File: config.mk
export PLATFORM = asap7
export DESIGN_NAME = vmem_local_dma
export DESIGN_NICKNAME = d
export VERILOG_FILES = /design/src/rtl/vmem_dma_pkg.sv /design/src/rtl/vmem_dma_fifo.sv /design/src/rtl/vmem_local_dma.sv
export SDC_FILE = /design/constraint.sdc
export NUM_CORES = 1
export LEC_CHECK = 0
export BUFFER_PORTS_ARGS = -buffer_cell BUFx2_ASAP7_75t_R
export CORE_UTILIZATION = 45
export CORNER = TC
export CTS_CLUSTER_DIAMETER = 50
export DETAILED_ROUTE_END_ITERATION = 7
export PLACE_DENSITY = 0.74
export SKIP_LAST_GASP = 1
export SYNTH_ARGS = -nofsm -noshare
export SYNTH_HDL_FRONTEND = slang
export SYNTH_SLANG_ARGS = --single-unit
File: constraint.sdc
# times in ps, capacitances in fF
create_clock -name clk -period 390 [get_ports clk]
set_input_delay 39 -clock clk [delete_from_list [all_inputs] [get_ports clk]]
set_output_delay 39 -clock clk [all_outputs]
set_load 1 [all_outputs]
File: src/rtl/vmem_dma_pkg.sv
// rtl/vmem_dma_pkg.sv - shared state encoding and dump FIFO sizing
package vmem_dma_pkg;

  typedef enum logic [1:0] {
    ST_IDLE  = 2'd0,
    ST_FILL  = 2'd1,
    ST_DUMP  = 2'd2,
    ST_DRAIN = 2'd3
  } dma_state_t;

  localparam int FIFO_DEPTH = 3;
  localparam int FIFO_CNT_W = 2;

  // Circular pointer advance over the FIFO slots
  function automatic logic [FIFO_CNT_W-1:0] fifo_ptr_next(input logic [FIFO_CNT_W-1:0] p);
    return (p == FIFO_CNT_W'(FIFO_DEPTH - 1)) ? '0 : p + FIFO_CNT_W'(1);
  endfunction

endpackage

File: src/rtl/vmem_dma_fifo.sv
// rtl/vmem_dma_fifo.sv - three-entry dump FIFO with push/pop/count
module vmem_dma_fifo
  import vmem_dma_pkg::*;
#(
  parameter int WIDTH = 128
) (
  input  logic                  clk,
  input  logic                  resetn,
  input  logic                  push,
  input  logic [WIDTH-1:0]      push_data,
  input  logic                  pop,
  output logic [WIDTH-1:0]      head,
  output logic [FIFO_CNT_W-1:0] count
);

  logic [WIDTH-1:0]      slots [FIFO_DEPTH];
  logic [FIFO_CNT_W-1:0] rd_ptr;
  logic [FIFO_CNT_W-1:0] wr_ptr;

  // Slot storage needs no reset: count decides what is visible
  always_ff @(posedge clk) begin
    if (push) begin
      slots[wr_ptr] <= push_data;
    end
  end

  // Pointers and occupancy; push together with pop keeps count unchanged
  always_ff @(posedge clk) begin
    if (resetn) begin
      rd_ptr <= '0;
      wr_ptr <= '0;
      count  <= '0;
    end else begin
      if (push) begin
        wr_ptr <= fifo_ptr_next(wr_ptr);
      end
      if (pop) begin
        rd_ptr <= fifo_ptr_next(rd_ptr);
      end
      if (push && !pop) begin
        count <= count + FIFO_CNT_W'(1);
      end else if (pop && !push) begin
        count <= count - FIFO_CNT_W'(1);
      end
    end
  end

  assign head = slots[rd_ptr];

endmodule

File: src/rtl/vmem_local_dma.sv
// rtl/vmem_local_dma.sv - row DMA between a stream and the lane memories' port B
module vmem_local_dma
  import vmem_dma_pkg::*;
#(
  parameter int NUMLANES     = 8,
  parameter int DATAWORDSIZE = 16,
  parameter int MEMDEPTH     = 2048,
  parameter int LOGMEMDEPTH  = $clog2(MEMDEPTH)
) (
  input  logic                              clk,
  input  logic                              resetn,
  input  logic                              cmd_valid,
  output logic                              cmd_ready,
  input  logic                              cmd_dir,
  input  logic [LOGMEMDEPTH-1:0]            cmd_addr,
  input  logic [LOGMEMDEPTH:0]              cmd_rows,
  input  logic                              in_valid,
  output logic                              in_ready,
  input  logic [NUMLANES*DATAWORDSIZE-1:0]  in_data,
  output logic                              out_valid,
  input  logic                              out_ready,
  output logic [NUMLANES*DATAWORDSIZE-1:0]  out_data,
  output logic [NUMLANES*LOGMEMDEPTH-1:0]   mem_address_b,
  output logic                              mem_rden_b,
  output logic                              mem_wren_b,
  output logic [NUMLANES*DATAWORDSIZE-1:0]  mem_data_b,
  input  logic [NUMLANES*DATAWORDSIZE-1:0]  mem_out_b,
  output logic                              busy,
  output logic                              done
);

  localparam int RW = LOGMEMDEPTH + 1;
  localparam int OW = FIFO_CNT_W + 1;

  dma_state_t              state;
  logic [LOGMEMDEPTH-1:0]  row_ptr;
  logic [LOGMEMDEPTH-1:0]  row_next;
  logic [RW-1:0]           remaining;
  logic                    inflight;
  logic                    done_q;
  logic                    last_row;
  logic                    accept;
  logic                    fill_beat;
  logic                    issue;
  logic                    fifo_push;
  logic                    fifo_pop;
  logic [FIFO_CNT_W-1:0]   fifo_count;
  logic [OW-1:0]           occupancy;

  // Row pointer wraps at MEMDEPTH, which need not be a power of two
  assign row_next  = (row_ptr == LOGMEMDEPTH'(MEMDEPTH - 1)) ? '0 : row_ptr + LOGMEMDEPTH'(1);
  assign last_row  = (remaining == RW'(1));

  // Reads in flight count against FIFO space so a returning row always fits
  assign occupancy = {1'b0, fifo_count} + {{FIFO_CNT_W{1'b0}}, inflight};

  assign cmd_ready = (state == ST_IDLE) && !resetn;
  assign accept    = cmd_valid && cmd_ready;
  assign in_ready  = (state == ST_FILL) && !resetn;
  assign fill_beat = in_ready && in_valid;
  assign issue     = (state == ST_DUMP) && (occupancy < OW'(FIFO_DEPTH)) && !resetn;

  assign mem_address_b = {NUMLANES{row_ptr}};
  assign mem_wren_b    = fill_beat;
  assign mem_rden_b    = issue;
  assign mem_data_b    = in_data;

  // A read issued last cycle lands now; reset discards it
  assign fifo_push = inflight && !resetn;
  assign fifo_pop  = out_valid && out_ready;

  assign out_valid = (fifo_count != '0) && !resetn;
  assign busy      = (state != ST_IDLE) && !resetn;
  assign done      = done_q && !resetn;

  vmem_dma_fifo #(
    .WIDTH(NUMLANES * DATAWORDSIZE)
  ) u_fifo (
    .clk       (clk),
    .resetn    (resetn),
    .push      (fifo_push),
    .push_data (mem_out_b),
    .pop       (fifo_pop),
    .head      (out_data),
    .count     (fifo_count)
  );

  // Command sequencing: accept, stream rows, drain returning reads, pulse done
  always_ff @(posedge clk) begin
    if (resetn) begin
      state     <= ST_IDLE;
      row_ptr   <= '0;
      remaining <= '0;
      inflight  <= 1'b0;
      done_q    <= 1'b0;
    end else begin
      done_q   <= 1'b0;
      inflight <= issue;
      case (state)
        ST_IDLE: begin
          if (accept) begin
            row_ptr   <= cmd_addr;
            remaining <= cmd_rows;
            if (cmd_rows == '0) begin
              done_q <= 1'b1;
            end else begin
              state <= cmd_dir ? ST_DUMP : ST_FILL;
            end
          end
        end
        ST_FILL: begin
          if (fill_beat) begin
            row_ptr   <= row_next;
            remaining <= remaining - RW'(1);
            if (last_row) begin
              state  <= ST_IDLE;
              done_q <= 1'b1;
            end
          end
        end
        ST_DUMP: begin
          if (issue) begin
            row_ptr   <= row_next;
            remaining <= remaining - RW'(1);
            if (last_row) begin
              state <= ST_DRAIN;
            end
          end
        end
        ST_DRAIN: begin
          if ((fifo_count == '0) && !inflight) begin
            state  <= ST_IDLE;
            done_q <= 1'b1;
          end
        end
        default: state <= ST_IDLE;
      endcase
    end
  end

endmodule

File: asap7_excerpts/config.mk
# Some lines of asap7/config.mk
# A value set with ?= is a default, which the design's own settings replace.
export DONT_USE_CELLS          = *x1p*_ASAP7* *xp*_ASAP7*
export DONT_USE_CELLS          += SDF* ICG*
export PLACE_DENSITY ?= 0.60
export MIN_ROUTING_LAYER       ?= M2
export MIN_CLK_ROUTING_LAYER   ?= M4
export MAX_ROUTING_LAYER       ?= M7
File: asap7_excerpts/tech.lef
# Some lines of asap7/lef/asap7_tech_1x_201209.lef
LAYER M2
  TYPE ROUTING ;
  DIRECTION HORIZONTAL ;
  WIDTH 0.018 ;
  PITCH 0.045 0.036 ;
END M2
LAYER M3
  TYPE ROUTING ;
  DIRECTION VERTICAL ;
  PITCH 0.036 ;
  WIDTH 0.018 ;
END M3
LAYER M4
  TYPE ROUTING ;
  DIRECTION HORIZONTAL ;
  PITCH 0.048 ;
  WIDTH 0.024 ;
END M4
LAYER M5
  TYPE ROUTING ;
  DIRECTION VERTICAL ;
  PITCH 0.048 ;
  WIDTH 0.024 ;
END M5
LAYER M6
  TYPE ROUTING ;
  DIRECTION HORIZONTAL ;
  PITCH 0.064 ;
  WIDTH 0.032 ;
END M6
LAYER M7
  TYPE ROUTING ;
  DIRECTION VERTICAL ;
  PITCH 0.064 ;
  WIDTH 0.032 ;
  TYPE ROUTING ;
  DIRECTION VERTICAL ;
END M7
# Some lines of asap7/lef/asap7sc7p5t_28_R_1x_220121a.lef
SITE asap7sc7p5t
  CLASS CORE ;
  SIZE 0.054 BY 0.270 ;
END asap7sc7p5t
File: asap7_excerpts/setRC.tcl
# Some lines of asap7/setRC.tcl
# kohm/um and fF/um, for estimates until the routed wires are extracted.
set_layer_rc -layer M2 -resistance 4.62311E-02 -capacitance 1.84542E-01
set_layer_rc -layer M3 -resistance 3.63251E-02 -capacitance 1.53955E-01
set_layer_rc -layer M4 -resistance 2.03083E-02 -capacitance 1.89434E-01
set_layer_rc -layer M5 -resistance 1.93005E-02 -capacitance 1.71593E-01
set_layer_rc -layer M6 -resistance 1.18619E-02 -capacitance 1.76146E-01
set_layer_rc -layer M7 -resistance 1.25311E-02 -capacitance 1.47030E-01
set_wire_rc -signal -resistance 3.23151E-02 -capacitance 1.73323E-01
set_wire_rc -clock -resistance 5.13971E-02 -capacitance 1.44549E-01
File: asap7_excerpts/cells.lib
/* An excerpt, not the whole library; the values are those that the flow read. It holds, for a
   selection of cell families, the type with the most instances after synthesis (run 1). Some cells
   of the worst setup path after layout (run 1) are included. Some of that path's arcs have their
   delay table, with only the index points near the path's slews and loads. Where several tables fit
   an arc's edges, the slowest sets its delay; tables that set no delay on this path are left out.
   The other tables are samples, cut to their first index points. Units and nominal conditions, the
   same in each file, are given once. Everything else is left out. */
/* asap7/lib/NLDM/asap7sc7p5t_AO_RVT_TT_nldm_211120.lib.gz */
library (asap7sc7p5t_AO_RVT_TT_nldm_211120) {
  delay_model : table_lookup;
  capacitive_load_unit (1,ff);
  leakage_power_unit : "1pW";
  time_unit : "1ps";
  voltage_unit : "1V";
  input_threshold_pct_fall : 50;
  input_threshold_pct_rise : 50;
  nom_temperature : 25;
  nom_voltage : 0.7;
  output_threshold_pct_fall : 50;
  output_threshold_pct_rise : 50;
  slew_lower_threshold_pct_fall : 10;
  slew_lower_threshold_pct_rise : 10;
  slew_upper_threshold_pct_fall : 90;
  slew_upper_threshold_pct_rise : 90;
  operating_conditions (PVT_0P7V_25C) {
    process : 1;
    temperature : 25;
    voltage : 0.7;
  }
  lu_table_template (delay_template_7x7_x1) {
    variable_1 : input_net_transition;
    variable_2 : total_output_net_capacitance;
  }
  power_lut_template (power_template_7x7_x1) {
    variable_1 : input_transition_time;
    variable_2 : total_output_net_capacitance;
  }
  cell (AO21x1_ASAP7_75t_R) {
    area : 0.08748;
    leakage_power () {
      value : 121.333;
    }
    pin (Y) {
      direction : output;
      function : "(A1 * A2) + (B)";
      timing () {
        related_pin : "A2";
        timing_sense : positive_unate;
        timing_type : combinational;
        cell_rise (delay_template_7x7_x1) {
          index_1 ("10, 20");
          index_2 ("0.72, 1.44");
          values ( \
            "18.3292, 21.6238", \
            "21.2231, 24.5057" \
          );
        }
      }
      internal_power () {
        related_pin : "B";
        when : "(!A1 * !A2)";
        rise_power (power_template_7x7_x1) {
          index_1 ("5, 10, 20");
          index_2 ("0.72, 1.44");
          values ( \
            "0.101072, 0.105126", \
            "0.096912, 0.100737", \
            "0.092836, 0.0960597" \
          );
        }
      }
    }
    pin (A1) {
      direction : input;
      capacitance : 0.556025;
    }
    pin (A2) {
      direction : input;
      capacitance : 0.57002;
    }
    pin (B) {
      direction : input;
      capacitance : 0.570737;
    }
  }
}
/* asap7/lib/NLDM/asap7sc7p5t_INVBUF_RVT_TT_nldm_220122.lib.gz */
library (asap7sc7p5t_INVBUF_RVT_TT_nldm_211120) {
  lu_table_template (delay_template_7x7_x1) {
    variable_1 : input_net_transition;
    variable_2 : total_output_net_capacitance;
  }
  cell (BUFx5_ASAP7_75t_R) {
    area : 0.11664;
    pin (Y) {
      direction : output;
      function : "A";
      timing () {
        related_pin : "A";
        timing_sense : positive_unate;
        timing_type : combinational;
        cell_fall (delay_template_7x7_x1) {
          index_1 ("10, 20, 40, 80");
          index_2 ("46.08, 92.16");
          values ( \
            "55.4058, 85.6621", \
            "59.148, 89.4247", \
            "66.0563, 96.2485", \
            "77.802, 107.938" \
          );
        }
      }
    }
    pin (A) {
      direction : input;
      capacitance : 0.629797;
    }
  }
}
/* asap7/lib/NLDM/asap7sc7p5t_OA_RVT_TT_nldm_211120.lib.gz */
library (asap7sc7p5t_OA_RVT_TT_nldm_211120) {
  lu_table_template (delay_template_7x7_x1) {
    variable_1 : input_net_transition;
    variable_2 : total_output_net_capacitance;
  }
  cell (OA21x2_ASAP7_75t_R) {
    area : 0.10206;
    pin (Y) {
      direction : output;
      function : "(A1 * B) + (A2 * B)";
      timing () {
        related_pin : "B";
        timing_sense : positive_unate;
        timing_type : combinational;
        when : "(A1 * !A2)";
        cell_rise (delay_template_7x7_x1) {
          index_1 ("20, 40");
          index_2 ("1.44, 2.88");
          values ( \
            "25.2324, 28.9025", \
            "29.2952, 33.0099" \
          );
        }
      }
    }
    pin (A1) {
      direction : input;
      capacitance : 0.554684;
    }
    pin (A2) {
      direction : input;
      capacitance : 0.584891;
    }
    pin (B) {
      direction : input;
      capacitance : 0.572654;
    }
  }
}
/* asap7/lib/NLDM/asap7sc7p5t_SEQ_RVT_TT_nldm_220123.lib */
library (asap7sc7p5t_SEQ_RVT_TT_nldm_220123) {
  lu_table_template (delay_template_7x7) {
    variable_1 : input_net_transition;
    variable_2 : total_output_net_capacitance;
  }
  power_lut_template (passive_power_template_7x1) {
    variable_1 : input_transition_time;
  }
  cell (DFFHQNx1_ASAP7_75t_R) {
    area : 0.2916;
    leakage_power () {
      value : 229.737;
    }
    pin (QN) {
      direction : output;
      function : "IQN";
    }
    pin (CLK) {
      direction : input;
      capacitance : 0.474736;
      internal_power () {
        when : "(!D * !QN)";
        fall_power (passive_power_template_7x1) {
          index_1 ("5, 10");
          values ( \
            "0.573837, 0.570405" \
          );
        }
      }
    }
    pin (D) {
      direction : input;
      capacitance : 0.558822;
    }
    ff (IQN,IQNN) {
      clocked_on : "CLK";
      next_state : "!D";
    }
  }
  cell (DFFHQNx3_ASAP7_75t_R) {
    area : 0.32076;
    pin (QN) {
      direction : output;
      function : "IQN";
      timing () {
        related_pin : "CLK";
        timing_sense : non_unate;
        timing_type : rising_edge;
        cell_fall (delay_template_7x7) {
          index_1 ("10, 20, 40");
          index_2 ("2.88, 5.76, 11.52");
          values ( \
            "72.3184, 80.1993, 92.085", \
            "75.6469, 83.527, 95.4134", \
            "81.3386, 89.2178, 101.099" \
          );
        }
      }
    }
    pin (CLK) {
      direction : input;
      capacitance : 0.475262;
    }
    pin (D) {
      direction : input;
      capacitance : 0.55868;
    }
    ff (IQN,IQNN) {
      clocked_on : "CLK";
      next_state : "!D";
    }
  }
}
/* asap7/lib/NLDM/asap7sc7p5t_SIMPLE_RVT_TT_nldm_211120.lib.gz */
library (asap7sc7p5t_SIMPLE_RVT_TT_nldm_211120) {
  lu_table_template (delay_template_7x7_x1) {
    variable_1 : input_net_transition;
    variable_2 : total_output_net_capacitance;
  }
  cell (NAND2x1_ASAP7_75t_R) {
    area : 0.08748;
    pin (Y) {
      direction : output;
      function : "(!A) + (!B)";
      timing () {
        related_pin : "B";
        timing_sense : negative_unate;
        timing_type : combinational;
        cell_rise (delay_template_7x7_x1) {
          index_1 ("80, 160, 320");
          index_2 ("0.72, 1.44");
          values ( \
            "24.1527, 30.6965", \
            "33.4962, 42.2914", \
            "47.5216, 58.9688" \
          );
        }
      }
    }
    pin (A) {
      direction : input;
      capacitance : 0.990183;
    }
    pin (B) {
      direction : input;
      capacitance : 0.990331;
    }
  }
  cell (NOR2x1_ASAP7_75t_R) {
    area : 0.08748;
    leakage_power () {
      value : 82.0628;
    }
    pin (Y) {
      direction : output;
      function : "(!A * !B)";
    }
    pin (A) {
      direction : input;
      capacitance : 1.00136;
    }
    pin (B) {
      direction : input;
      capacitance : 1.01718;
    }
  }
}
# Word level (Yosys, flattened, before mapping)
# Memory sizes are Yosys's and may differ from the RTL's. A register that Yosys moved wholly into a read port is not among the register bits.
# Cells that the tools add are included.
# classes
addsub	7
n_mul	0
div_mod_pow	0
order_cmp	1
eq_ne	14
shifts	0
mux	32
bitwise	0
reduce_logical	27
# ops
operator	count
$mux W11	4
$mux W12	3
$pmux W12 S3	1
$pmux W11 S3	1
$mux W2	14
$logic_and A1 B1 Y1	14
$ne A2 B2 Y1 const B	7
$eq A12 B1 Y1 const B	1
$logic_not A12 Y1	1
$sub A12 B1 Y12 const B	1
$add A11 B1 Y11 const B	1
$eq A11 B11 Y1 const B	1
$eq A2 B2 Y1 const B	4
$pmux W2 S4	1
$mux W1	7
$reduce_and A7 Y1	1
$add A2 B1 Y2 const B	3
$reduce_bool A2 Y1	3
$logic_not A1 Y1	4
$logic_not A2 Y1	2
$reduce_and A4 Y1	1
$add A2 B1 Y3	1
$lt A3 B2 Y1 const B	1
$pmux W1 S3	1
3 further kinds	3
# totals
reg_bits	33
latch_bits	0
mem_bits_rw	384
rom_bits	0
inputBits	285
elab_cells	90
n_memories	1
# memory_table
memory	words	word_bits	rd	rd_ports_with_merged_regs	wr	line_no	source
u_fifo.slots	3	128	1	1	1	vmem_dma_fifo.sv:16	logic [WIDTH-1:0] slots [FIFO_DEPTH];

# Longest topological paths before layout
# Gate-level depths: netlist (run 1).
# logic_depth
depth_word	6
ltp_mapped	8
depth_no_buf	5

# Hierarchy
# From an unflattened synthesis (run 1), not the netlist that was laid out.
# unflattened
cells_unflattened	2428
area_unflattened_um2	297.549
# by_module_without_submodules
mod	n_inst	cells_each	area_per_inst_um2
vmem_dma_fifo	1	1977	253.911
vmem_local_dma	1	451	43.638

# Worst setup path before layout (run 1)
# Ideal clock, no wire load.
# synth_timing
path_type	register to register
start	reg row_ptr[0]
end	reg row_ptr[10]
setup_ps	6.8
t_arrival_ps	253.8
t_required_ps	383.2
path_slack_ps	129.4
stages_incl_launch_ff	7
n_path_buf	1
synth_period_minus_slack_ps	260.6
cell_sequence	DFFHQNx1 -> OR3x1 -> BUFx6f -> OR4x1 -> OA21x2 -> OR3x1 -> AO33x2
# synth_between
elab_chain_len	4
elab_cells_between_ends	6
classes_between	add/sub (1); eq/ne (1); mux (4)
# synth_lines
element	line_no	source
from (decl)	vmem_local_dma.sv:36	logic [LOGMEMDEPTH-1:0] row_ptr;
from (signal assigned)	vmem_local_dma.sv:102	row_ptr <= cmd_addr;
from (signal assigned)	vmem_local_dma.sv:113	row_ptr <= row_next;
from (signal assigned)	vmem_local_dma.sv:123	row_ptr <= row_next;
$add A11 B1 Y11 or $eq A11 B11 Y1 (tied branches)	vmem_local_dma.sv:51	assign row_next = (row_ptr == LOGMEMDEPTH'(MEMDEPTH - 1)) ? '0 : row_ptr + LOGMEMDEPTH'(1);
$mux W11 (*)	vmem_local_dma.sv:51	
$mux W11, on equally long branches	vmem_local_dma.sv:122, vmem_local_dma.sv:112	
$pmux W11 S3 (*)	vmem_local_dma.sv:99	case (state)
# Every way passes the cells marked *; elsewhere a longest branch is shown, timed or not. The select of a mux whose other input is x is not followed.
# A chain may end at the register's enable or synchronous reset.

# The excerpt's cells in the synthesized netlist (run 1)
# synth_cell_usage
cell_type	count	total_area_um2
AO21x1	552	48.289
NOR2x1	516	45.140
DFFHQNx1	419	122.180
NAND2x1	150	13.122
OA21x2	139	14.186
other types (26)	649	48.624
total	2425	291.542

# Worst setup path after layout (run 1), arc by arc
# Loads are pin plus wire capacitance. Wire resistance can move a delay away from a plain table lookup.
# layout_path_start
path_type	register to output
launch_clock_arrival_ps	95.7
# layout_arcs
cell_type	arc	edge_in_out	wire_delay_in_ps	input_transition_ps	fanout	load_cap_fF	cell_delay_ps
DFFHQNx3	CLK to QN	rise to fall	0.0	16.6	3	3.31	75.6
BUFx5	A to Y	fall to fall	0.3	32.9	51	48.98	50.5
NAND2x1	B to Y	fall to rise	30.0	120.7	1	0.89	30.7
OA21x2	B to Y	rise to rise	0.1	33.0	1	0.63	25.8
AO21x1	A2 to Y	rise to rise	0.0	12.6	1	0.84	19.6
BUFx2	A to Y	rise to rise	0.1	12.6	1	1.23	19.3
# layout_capture
t_arrival_ps	347.7
t_required_ps	351.0
path_slack_ps	3.3

==> summary by stage, run 1 <==
Setup path
The highest fanout seen on the critical path is 51. The worst path arrival time is 348 ps. STA classifies the critical path endpoint as an output pin.

At the worst endpoint, the required time is 351 ps. The startpoint of the lowest-slack register-to-register path is inflight$_SDFF_PP0_. In this run the register-to-register setup slack is 37 ps. The setup path with the least slack is of type reg -> out. STA classifies the critical path startpoint as a flip-flop. The reg-to-reg endpoint is u_fifo.slots[1][72]$_DFFE_PP_. The worst register-to-register path has a depth of 7.

Route
Summed over all layers, the routed wires come to 6587 um. The total iterations of the first detailed-routing run is 4. In this run the remaining antenna-violating nets after routing total 0. In the detailed route, the total length drawn on M3 is 3183 um. The overall via count from detail_route is 22305. After detailed routing, the average wire length per cell comes to 1.975 um. The first-iteration detailed-routing DRC count is roughly 440. For this run, design rule violations remaining after detail routing come to 0. The routed length on M4 is 770 um.

For this block, wires on M2 add up to 2331 um. Using the TritonRoute via totals, the vias-per-cell ratio works out to about 6.7.

Synthesis
The largest area contributor in the netlist is DFFHQNx1_ASAP7_75t_R. Ranked by instance count, the synthesized netlist is headed by AO21x1_ASAP7_75t_R, NOR2x1_ASAP7_75t_R, DFFHQNx1_ASAP7_75t_R, BUFx2_ASAP7_75t_R, INVx1_ASAP7_75t_R. The top cell type's share of synthesized area is 41.91%.

Of the total synthesized cell area, the portion taken by XOR and XNOR cells is less than 1%. After synthesis, the netlist uses 31 different library cells. The number of warnings reported in the yosys synthesis log is 1. The primary flip-flop cell chosen by synthesis mapping is DFFHQNx1_ASAP7_75t_R. The most instantiated library cell after synthesis is AO21x1_ASAP7_75t_R.

The fraction of the mapped netlist area in compound gates is around a quarter. The simple-gate area share of the yosys netlist is 22.41%. The cell area that synthesis handed to floorplanning was 291.5 sq um. The post-synth net total is 2710. After Yosys synthesis, full adders, half adders and majority gates account for 0% of the synthesized area. The register area share after synthesis is 41.91%.

A synthesized cell averages roughly 0.12 sq um. After synthesis, the largest family of logic cells by area is compound AO/OA/AOI/OAI gates. The share of synthesized flip-flops with an asynchronous set or reset is 0%. In this run, synthesis produced a sequential element count of 419.

In the post-synthesis netlist, the biggest area contributors are DFFHQNx1_ASAP7_75t_R, AO21x1_ASAP7_75t_R, NOR2x1_ASAP7_75t_R, BUFx2_ASAP7_75t_R, OA21x2_ASAP7_75t_R. Synthesis produced a netlist whose cell count is 2425.

Power
The internal power contribution is about 3.5 mW. The static leakage is 339.1 nW. The share of total power dissipated in the clock network is between 10% and 20%. The completed layout was analyzed and its total power is 4.878 mW. The switching part of the total power is 28.78%.

The worst-case vdd ir drop is 0.005040 V. For this design the total switching power over the nets is 1.404 mW. The power density relative to cell area is around 14000 nW/um^2. The sequential share of power is 42.4%.

The logic gate share of total power is ~38%.

Floorplan
The floorplan has slightly above 90 rows. roughly 640 I/O pins were placed. For this configuration, the core starts out at a cell density of between 40% and 50%.

The die covers 753.7 sq um. The die is 27.45 um tall. The total area inside the core boundary comes to 637.3 sq um. The die is around 27 um wide.

STA
The time the worst path needs with I/O delays and setup is about 390 ps. At the pin with the least slew margin, the transition time is 149.6 ps. The worst path uses 99.16% of the clock period. The final hold violation count came to 0.

In this run the tightest slew margin relative to its limit is a little over half. Setup violations remaining at the end of the flow were counted as 0. Setup repair after global routing could not meet its margin everywhere.

Between clock sinks in the finished design, the worst skew comes to 8.898 ps. The maximum achievable frequency is 2586 MHz. The max-slew violation total from the final report is 0.

Layout
The layout has between 2000 and 3000 filler cells. The number of nets in the finished design is 3372. Across the whole layout, storage elements account for 122.2 sq um. In the final layout, the multi-input gates occupy 135.4 sq um. The relative area change from synthesis to final layout is 23.35%. The count of antenna diodes in the layout is 0. Once layout is done, the placed cells without fillers occupy 359.6 sq um. The ratio of cells with drive above 1 in the final layout is 40.61%.

Placed design
The number of port buffers is 379. The post-detailed-placement half-perimeter wirelength is roughly 4000 um. Routability-driven placement finished with a final weighted congestion of 0.5632. The placed instances occupy a cell area of roughly 300 sq um.

Status
The run finished with clean final reports.

CTS
The number of buffers created by CTS is 24. The depth of the CTS H-tree is 1. The clock transition at the registers of the reported paths is 17 ps. The CTS tree is done. The source-to-sink clock delay at the later pin of the worst-skew pair is 97 ps.

The library cell used as clock root buffer is BUFx8_ASAP7_75t_R. The tree built by TritonCTS fans out to between 400 and 500 sinks. The largest buffer count on any clock path is 3.

Run
The max-capacitance violation count is 0.

Hold path
The hold-critical path depth is 4. The startpoint of the lowest-slack hold path is mem_out_b[8]. The path category of the worst min-delay check is in -> reg.

The terminating pin of the worst hold path is u_fifo.slots[0][8]$_DFFE_PP_.

GRT
The via count of the first global-routing pass came to 21375. The all-layer global routing usage is 10.01%. Summed over all layers, the global routing overflow is 0. The maximum number of pins on one net before global-route repair is 69. The first global-routing pass estimated a little over 10000 um of wire.
## kinds of logic after synthesis
logic type / Yosys count
AO/OA/AOI/OAI: 736
XOR/XNOR: 3
buffers and inverters: 525
flip-flops: 419
AND/OR/NAND/NOR: 742
## critical path: stages (launching register included)
cell,delay (ps)
DFFHQNx3_ASAP7_75t_R,76
BUFx5_ASAP7_75t_R,50
NAND2x1_ASAP7_75t_R,31
OA21x2_ASAP7_75t_R,26
AO21x1_ASAP7_75t_R,20
BUFx2_ASAP7_75t_R,19
## stage by stage
step	TNS, ps	setup slack, ps	std cells	util [%]	hold WS (ps)
6_report	0	3.278	3336	56.43	3.209
5_1_grt	-0.4886	-0.4886	3336	56.43	0.1482
3_3_place_gp	0	74.00	2713	47.62	60.17
3_5_place_dp	0	72.43	2713	47.62	63.11
4_1_cts	0	0.3835	3315	55.87	-18.53
2_1_floorplan	0	129.4	2425	-	47.20
## state kept, by name, indices dropped and copies added, names as in the netlist, named ones only
register       count
done_q             1
inflight           1
remaining         12
row_ptr           11
state              2
u_fifo.count       2
u_fifo.rd_ptr      2
u_fifo.slots     384
u_fifo.wr_ptr      2
## power groups by stage
stage	Clock, mW	Combinational [mW]	Sequential (mW)
finish	0.962	1.85	2.07
global route	1.01	1.94	2.08
floorplan	0	1.30	2.07
global placement	0	1.63	2.09
detailed placement	0	1.65	2.10
CTS	0.970	1.82	2.06
## worst max path at each step
stage          cells past startpoint  slack, ps                     from                         to
2_1_floorplan                      6        129  row_ptr[0]$_SDFFE_PP0P_   row_ptr[10]$_SDFFE_PP0P_
3_3_place_gp                       6         74    state[1]$_SDFFE_PP0P_  remaining[0]$_SDFFE_PP0P_
3_5_place_dp                       6         72    state[1]$_SDFFE_PP0P_  remaining[0]$_SDFFE_PP0P_
4_1_cts                            7        0.4                flip-flop              out_data[122]
5_1_grt                            5       -0.5                flip-flop              out_data[107]
6_report                           5          3                flip-flop              out_data[115]
## cell usage in the layout (no fill, tap or decap), types with 12 or more instances in the layout
cell type / netlist / layout
OA21x2_ASAP7_75t_R: 139 / 139
INVx1_ASAP7_75t_R: 153 / 153
AOI21x1_ASAP7_75t_R: 16 / 16
NAND2x1_ASAP7_75t_R: 150 / 126
NOR2x1_ASAP7_75t_R: 516 / 516
DFFHQNx1_ASAP7_75t_R: 419 / 417
NAND2x2_ASAP7_75t_R: 0 / 24
BUFx3_ASAP7_75t_R: 59 / 28
AND4x1_ASAP7_75t_R: 12 / 12
OR3x1_ASAP7_75t_R: 12 / 12
AND3x1_ASAP7_75t_R: 14 / 14
AO21x1_ASAP7_75t_R: 552 / 552
BUFx6f_ASAP7_75t_R: 9 / 21
BUFx16f_ASAP7_75t_R: 0 / 25
AND2x2_ASAP7_75t_R: 19 / 19
BUFx2_ASAP7_75t_R: 302 / 949
## area by class of cell
class,instances,share of cell area (%)
Clock inverter,3,0.2473
Multi-Input combinational cell,1481,37.65
Sequential cell,419,33.99
Timing Repair Buffer,1007,21.72
Inverter,154,1.877
Clock buffer,39,2.623
Tap cell,233,1.889
## routing by layer
layer | share of wire (%) | vias up | GRT usage (%)
M1 | - | 8926 | -
M6 | 0.43 | 0 | 0.5150
M7 | 0 | - | 0
M5 | 4.2 | 82 | 2.353
M4 | 12 | 371 | 3.216
M2 | 35 | 11611 | 21.88
M3 | 48 | 1315 | 20.88
## what timing repair did
item / 4_1_cts / 5_1_grt
hold buffers: 554 / 9
cloned: 2 / 6
pin swaps: 4 / 3
endpoints found under the hold margin: 416 / 12
setup endpoints to repair: 114 / 83
gates resized for setup: 16 / 25
setup buffers: 4 / 6
No activity file was read; power rests on OpenSTA's default activity.
==> run 2: changes to the inputs <==
Settings changed: GPL_TIMING_DRIVEN set to 0.
==> run 2 against run 1 <==
  * Final area up 7.2%
  * Sequential share of layout area down 2.3 points
  * Sequential power barely moved
  * Non-clock buffer count increased by 418
  * Largest power group unchanged
  * Clock skew up 1.1 ps
==> summary by stage, run 2 (same netlist as run 1, synthesis figures left out) <==
Status
The run finished with clean final reports.

CTS
The largest buffer count on any clock path is 3 (unchanged). The number of buffers created by CTS was 24 (unchanged). The cell sitting at the root of the clock tree is a BUFx8_ASAP7_75t_R.

TritonCTS built the clock tree. The source-to-sink clock delay at the later pin of the worst-skew pair is 97 ps (about the same). The clock transition at the registers of the reported paths came to 17 ps (about the same). The depth of the CTS H-tree was 1 (unchanged). The number of sinks driven by the clock tree is 419 (unchanged).

Power
The power after layout came to 4.932 mW (+1.1%). The clock network fraction of design power is 19.1% (-0.6 points). The static leakage is 365.3 nW (+7.7%). The worst-case vdd ir drop is 0.005096 V (+1.1%). The internal power contribution is 3.508 mW (+0.98%). The sequential share of power is 41.5% (-0.9 points). The switching part of the total power is 28.87% (+0.098 points). The total net switching power is 1.424 mW (+1.5%). The power density relative to cell area came to 12790 nW/um^2 (-5.7%). The logic gate share of total power came to 39.4% (+1.5 points).

Setup path
The worst path arrival time was 338 ps (-9 ps). The highest fanout seen on the critical path was 10 (-80%). The type of element launching the critical path is a flip-flop. The start-to-end type of the worst setup path is reg -> out. The element type at the critical path end is an output pin. The data required time of the critical path came to 351 ps (about the same).

Layout
The number of flip-flops in the largest register is 384 (unchanged). The ratio of cells with drive above 1 in the final layout came to 46.87% (+6.3 points). The final instance area was 385.6 sq um (+7.2%). In the layout the commonest cells are BUFx2_ASAP7_75t_R, AO21x1_ASAP7_75t_R, NOR2x1_ASAP7_75t_R, DFFHQNx1_ASAP7_75t_R, INVx1_ASAP7_75t_R. The share of the core filled with cells in the final layout is 60.50% (+4.1 points).

The relative area change from synthesis to final layout is 32.25%. The count of antenna diodes in the layout is 0 (unchanged). The register with the most flip-flops in the final layout is u_fifo.slots. The most common library cell in the layout ignoring fill and taps is BUFx2_ASAP7_75t_R. The filler cell count is 3083 (+6.0%). In the final layout, the registers with the most flip-flops are u_fifo.slots (384), remaining (12), row_ptr (11).

The number of nets in the finished design is 3790 (+12%).

Floorplan
The width of the chip is 27.45 um (unchanged). The die outline area is 753.7 sq um (unchanged). The standard cell core area is 637.3 sq um (unchanged). The number of standard-cell rows in the floorplan came to 93 (unchanged). The die height is 27.45 um (unchanged). The I/O pin total was 636 (unchanged). The initial standard-cell utilization of the core is 45.75% (unchanged).

Placed design
The instance area after placement is 335.2 sq um (+10%). The post-detailed-placement half-perimeter wirelength is 5504 um (+34%). The final estimated routing congestion in global placement is 0.5938 (+5.4%). The number of port buffers is 505 (+33%).

Route
The routed wire length per instance was 2.112 um (+7.0%). The overall via count from detail_route is 24496 (+9.8%). The M2 layer wirelength in the final routing is 2765 um (+19%). The sum of M3 wire segment lengths after detailed routing came to 3853 um (+21%).

The routed length on M4 is 922 um (+20%). The total iterations of the first detailed-routing run is 5 (+1). Signal routing reaches up to M5. The number of vias per cell came to 6.531 (-2.3%). The remaining antenna violation count after routing is 0 (unchanged).

The total DRC errors in the routed layout is 0 (unchanged). The overall routed net length was 7923 um (+20%). The first-iteration detailed-routing DRC count was 399 (-8.9%).

STA
The max-slew violation total from the final report is 0 (unchanged). The relative max-transition margin is 75.19% (+22 points). The share of the cycle needed by the critical path after routing is 96.79% (-2.4 points).

The time the worst path needs with I/O delays and setup is 377.5 ps (-9.249 ps). The slew at the pin closest to its max-slew limit came to 79.39 ps (-70.23 ps). The worst hold slack was 3.146 ps (-0.06246 ps). The worst clock skew is 10.01 ps (+1.113 ps). Setup repair after global routing could not meet its margin everywhere.

The maximum achievable frequency was 2649 MHz (+2.5%). The count of final setup violators is 0 (unchanged). The final total negative setup slack came to 0 ps (unchanged).

The final hold violation count was 0 (unchanged).

GRT
The via count of the first global-routing pass was 24075 (+13%). The maximum number of pins on one net before global-route repair came to 25 (-64%). The sum of overflow across all layers after global routing is 0 (unchanged). The first-pass GRT wire length came to 12150 um (+19%). The all-layer global routing usage is 12.21% (+2.2 points).

Hold path
In this run the worst hold path is classified as in -> reg.

Run
The max-capacitance violation count came to 0 (unchanged).
## run 2: final cells by class
class	instances	area [sq um]	share of cell area, %
clock buffers	33	8.908	2.310
inverters	154	6.751	1.751
clock inverters	6	0.8456	0.2193
flip-flops and latches	419	122.2	31.69
well taps	233	6.794	1.762
plain buffers	371	29.25	7.586
multi-input cells	1481	134.0	34.76
repair buffers	1054	76.84	19.93
## run 2: worst paths after layout
path	end	from	cells after the start	slack, ps
setup / recovery	out_data[114]	flip-flop	6	13
hold / removal	u_fifo.slots[1][14]$_DFFE_PP_	mem_out_b[14]	4	3
setup reg to reg	u_fifo.slots[2][32]$_DFFE_PP_	inflight$_SDFF_PP0_	9	84
hold reg to reg	flip-flop	u_fifo.rd_ptr[0]$_SDFFE_PP0P_	1	62
## run 2: what timing repair did
action,in CTS,in global routing
hold endpoints to repair,415,17
endpoints found under the setup margin,120,120
setup buffers,0,0
hold buffers,541,8
pin swaps,0,0
resized for setup,18,19
## run 2: power groups by stage
stage / registers, mW / clock network [mW] / logic [mW]
floorplan: 2.07 / 0 / 1.30
global placement: 2.09 / 0 / 1.76
detailed placement: 2.09 / 0 / 1.77
CTS: 2.05 / 0.947 / 1.93
global route: 2.06 / 0.985 / 2.03
finish: 2.05 / 0.942 / 1.94
## run 2: metrics by stage
stage                     worst slack (ps)  std cells
after floorplan                      129.4       2425
after global placement               97.93       3163
after detailed placement             96.20       3163
after CTS                           -3.800       3743
after global routing               -0.7944       3751
final                                12.53       3751
## run 2: layer usage
metal	vias to the layer above	global-route usage [%]
M1	9759	-
M2	12590	26.09
M3	1733	25.82
M4	414	3.976
M5	0	3.474
M6	0	0
M7	-	0
## run 2: critical path: stages (launching register included)
cell                  delay [ps]
DFFHQNx1_ASAP7_75t_R          49
BUFx2_ASAP7_75t_R             26
BUFx2_ASAP7_75t_R             39
BUFx2_ASAP7_75t_R             45
OA21x2_ASAP7_75t_R            32
AO21x1_ASAP7_75t_R            24
BUFx2_ASAP7_75t_R             23
==> run 3: changes to the inputs <==
Settings changed: CORE_UTILIZATION 45 to 58, PLACE_DENSITY 0.74 to 0.91.
==> run 3 against run 2 <==
  * Setup slack got worse by 0.49 ps
  * Via count increased by 0.57%
  * Core utilization increased by 14 points
  * First-iteration DRC count up 13%
  * Count of clock-buffer cells in the layout down 1
  * Clock skew down 1.5 ps
  * Power shrank 1.1%
  * Fmax shrank 0.13%
  * Flip-flop and latch count stayed put
==> summary by stage, run 3 (same netlist as run 1, synthesis figures left out) <==
Status
The flow ran to the end, and the final reports show no timing, DRC or antenna violations.

CTS
Clock tree synthesis selected as its root buffer the cell BUFx8_ASAP7_75t_R. The clock transition at the registers of the reported paths came to 20 ps (+3 ps). TritonCTS built the clock tree. The largest buffer count on any clock path was 3 (unchanged). The source-to-sink clock delay at the later pin of the worst-skew pair is 92 ps (-5 ps). The number of sinks driven by the clock tree is 419 (unchanged). The number of buffers created by CTS is 23 (-4.2%). The depth of the CTS H-tree is 1 (unchanged).

Floorplan
The number of standard-cell rows in the floorplan was 82 (-12%). The I/O pin total came to 636 (unchanged). The die height came to 24.42 um (-11%).

The width of the chip is 24.42 um (-11%). The standard cell core area is 495.0 sq um (-22%). The initial standard-cell utilization of the core is 58.90% (+13 points). The die outline area is 596.3 sq um (-21%).

STA
The final total negative setup slack is 0 ps (unchanged). The share of the cycle needed by the critical path after routing was 96.91% (+0.13 points). The time the worst path needs with I/O delays and setup is 378.0 ps (+0.4939 ps). The final hold violation count is 0 (unchanged).

Setup repair after global routing could not meet its margin everywhere. The max-slew violation total from the final report is 0 (unchanged). The count of final setup violators came to 0 (unchanged). The worst clock skew is 8.463 ps (-1.548 ps). The maximum achievable frequency was 2646 MHz (-0.13%). The final worst setup slack is 12.03 ps (-0.4939 ps). The slew at the pin closest to its max-slew limit was 77.75 ps (-1.644 ps). The relative max-transition margin is 75.70% (+0.51 points).

Route
The total DRC errors in the routed layout is 0 (unchanged). The routed wire length per instance is 2.248 um (+6.4%). The routed length on M4 is 1151 um (+25%).

The sum of M3 wire segment lengths after detailed routing is 3809 um (-1.1%). The M2 layer wirelength in the final routing was 2424 um (-12%). The total iterations of the first detailed-routing run is 4 (-1).

The remaining antenna violation count after routing was 0 (unchanged). The first-iteration detailed-routing DRC count is 450 (+13%). The overall via count from detail_route is 24635 (+0.57%). The overall routed net length is 7858 um (-0.82%). The number of vias per cell is 7.049 (+7.9%).

Layout
The non-filler instance count after layout is 3495 (-6.8%). The most common library cell in the layout ignoring fill and taps is BUFx2_ASAP7_75t_R. The top cell types in the final layout, fill and taps aside, are BUFx2_ASAP7_75t_R, AO21x1_ASAP7_75t_R, NOR2x1_ASAP7_75t_R, DFFHQNx1_ASAP7_75t_R, INVx1_ASAP7_75t_R. The share of the core filled with cells in the final layout is 74.64% (+14 points). The filler cell count came to 2022 (-34%). The relative area change from synthesis to final layout is 26.72%.

The number of flip-flops in the largest register came to 384 (unchanged). More flip-flops sit in one register than any other, and that register is u_fifo.slots. The number of nets in the finished design was 3601 (-5.0%). The count of antenna diodes in the layout was 0 (unchanged).

The ratio of cells with drive above 1 in the final layout is 43.89% (-3.0 points). In the final layout, the registers with the most flip-flops are u_fifo.slots (384), remaining (12), row_ptr (11).

Setup path
The worst reg2reg path depth came to 9 (unchanged). The flop-to-flop setup slack is 80 ps (-4 ps). The worst path arrival time is 339 ps (about the same). The start-to-end type of the worst setup path is reg -> out.

The data required time of the critical path was 351 ps (about the same). The worst register-to-register path ends at u_fifo.slots[0][25]$_DFFE_PP_. The startpoint of the lowest-slack register-to-register path is inflight$_SDFF_PP0_.

STA classifies the critical path startpoint as a flip-flop. The highest fanout seen on the critical path is 10 (unchanged). The element type at the critical path end is an output pin.

Run
The max-capacitance violation count is 0 (unchanged).

Power
The static leakage is 347.5 nW (-4.9%). The clock network fraction of design power is 19.3% (+0.2 points). The sequential share of power is 42.1% (+0.6 points). The worst-case vdd ir drop is 0.006971 V (+37%). The power density relative to cell area was 13200 nW/um^2 (+3.2%). The internal power contribution came to 3.457 mW (-1.5%). The switching part of the total power is 29.11% (+0.23 points). The total net switching power is 1.419 mW (-0.34%). The logic gate share of total power is 38.6% (-0.8 points).

Hold path
The startpoint identified for the worst hold timing path is mem_out_b[125]. For hold timing, the worst endpoint is u_fifo.slots[2][125]$_DFFE_PP_. The hold-critical path depth was 4 (unchanged). The min-delay analysis places its worst path in the category in -> reg.

GRT
The M4 layer usage reported by global route is 5.769% (+1.8 points). The via count of the first global-routing pass is 23498 (-2.4%). The first-pass GRT wire length is 11820 um (-2.8%). The sum of overflow across all layers after global routing is 0 (unchanged).

The maximum number of pins on one net before global-route repair came to 26 (+4.0%). The all-layer global routing usage came to 15.17% (+3.0 points). The routing usage on M2 is 31.54% (+5.5 points). The M3 usage in global routing is 32.02% (+6.2 points). The layer flagged by global routing as most heavily used is M3.

Placed design
The number of port buffers is 505 (unchanged). The post-detailed-placement half-perimeter wirelength is 5265 um (-4.3%). The instance count after placement with tap cells included came to 3094 (-2.2%). The worst slack at placement is 100.8 ps (+4.584 ps). The final estimated routing congestion in global placement is 0.5963 (+0.42%).
-- run 3: worst max-delay path by stage --
stage	startpoint	slack (ps)	cells past startpoint	end
floorplan	row_ptr[0]$_SDFFE_PP0P_	129	6	row_ptr[10]$_SDFFE_PP0P_
global placement	flip-flop	102	7	out_data[83]
detailed placement	flip-flop	101	7	out_data[84]
CTS	flip-flop	2	7	out_data[97]
global route	flip-flop	-0.2	6	out_data[41]
finish	flip-flop	12	6	out_data[44]
-- run 3: power groups by stage --
stage | logic (mW) | clock network, mW | registers [mW]
floorplan | 1.30 | 0 | 2.07
global placement | 1.74 | 0 | 2.09
detailed placement | 1.77 | 0 | 2.09
CTS | 1.86 | 0.940 | 2.05
global route | 1.96 | 0.975 | 2.07
finish | 1.88 | 0.943 | 2.05
-- run 3: metal layers --
metal | vias to the layer above | share of wire, %
M3 | 2106 | 48
M6 | 2 | 0
M2 | 12690 | 31
M4 | 452 | 15
M7 | - | 0.051
M1 | 9383 | -
M5 | 2 | 6.0
-- run 3: layout make-up --
type	count	area [sq um]	area share [%]
Buffer	371	28.97	7.842
Clock buffer	32	8.879	2.403
Clock inverter	8	0.7436	0.2013
Inverter	154	6.751	1.827
Multi-Input combinational cell	1481	134.0	36.27
Sequential cell	419	122.2	33.07
Tap cell	164	4.782	1.294
Timing Repair Buffer	866	63.13	17.09
-- run 3: timing repair --
item,4_1_cts,5_1_grt
hold buffers,353,8
setup buffers,0,0
resized for setup,1,20
setup endpoints to repair,2,115
endpoints found under the hold margin,410,10
-- run 3: critical path, cell delays in order (launching register included) --
cell	delay, ps
DFFHQNx1_ASAP7_75t_R	50
BUFx2_ASAP7_75t_R	23
BUFx2_ASAP7_75t_R	44
BUFx2_ASAP7_75t_R	54
NOR2x1_ASAP7_75t_R	20
AO21x1_ASAP7_75t_R	26
BUFx2_ASAP7_75t_R	20
-- run 3: metrics by stage --
stage               hold WS [ps]  total power, mW  instance area [sq um]
detailed placement         59.21            3.859                  333.1
global route             0.01513            5.004                  369.4
floorplan                  47.20            3.369                  291.5
global placement           58.76            3.831                  333.1
CTS                     0.006821            4.852                  368.5
finish                     1.604            4.877                  369.4
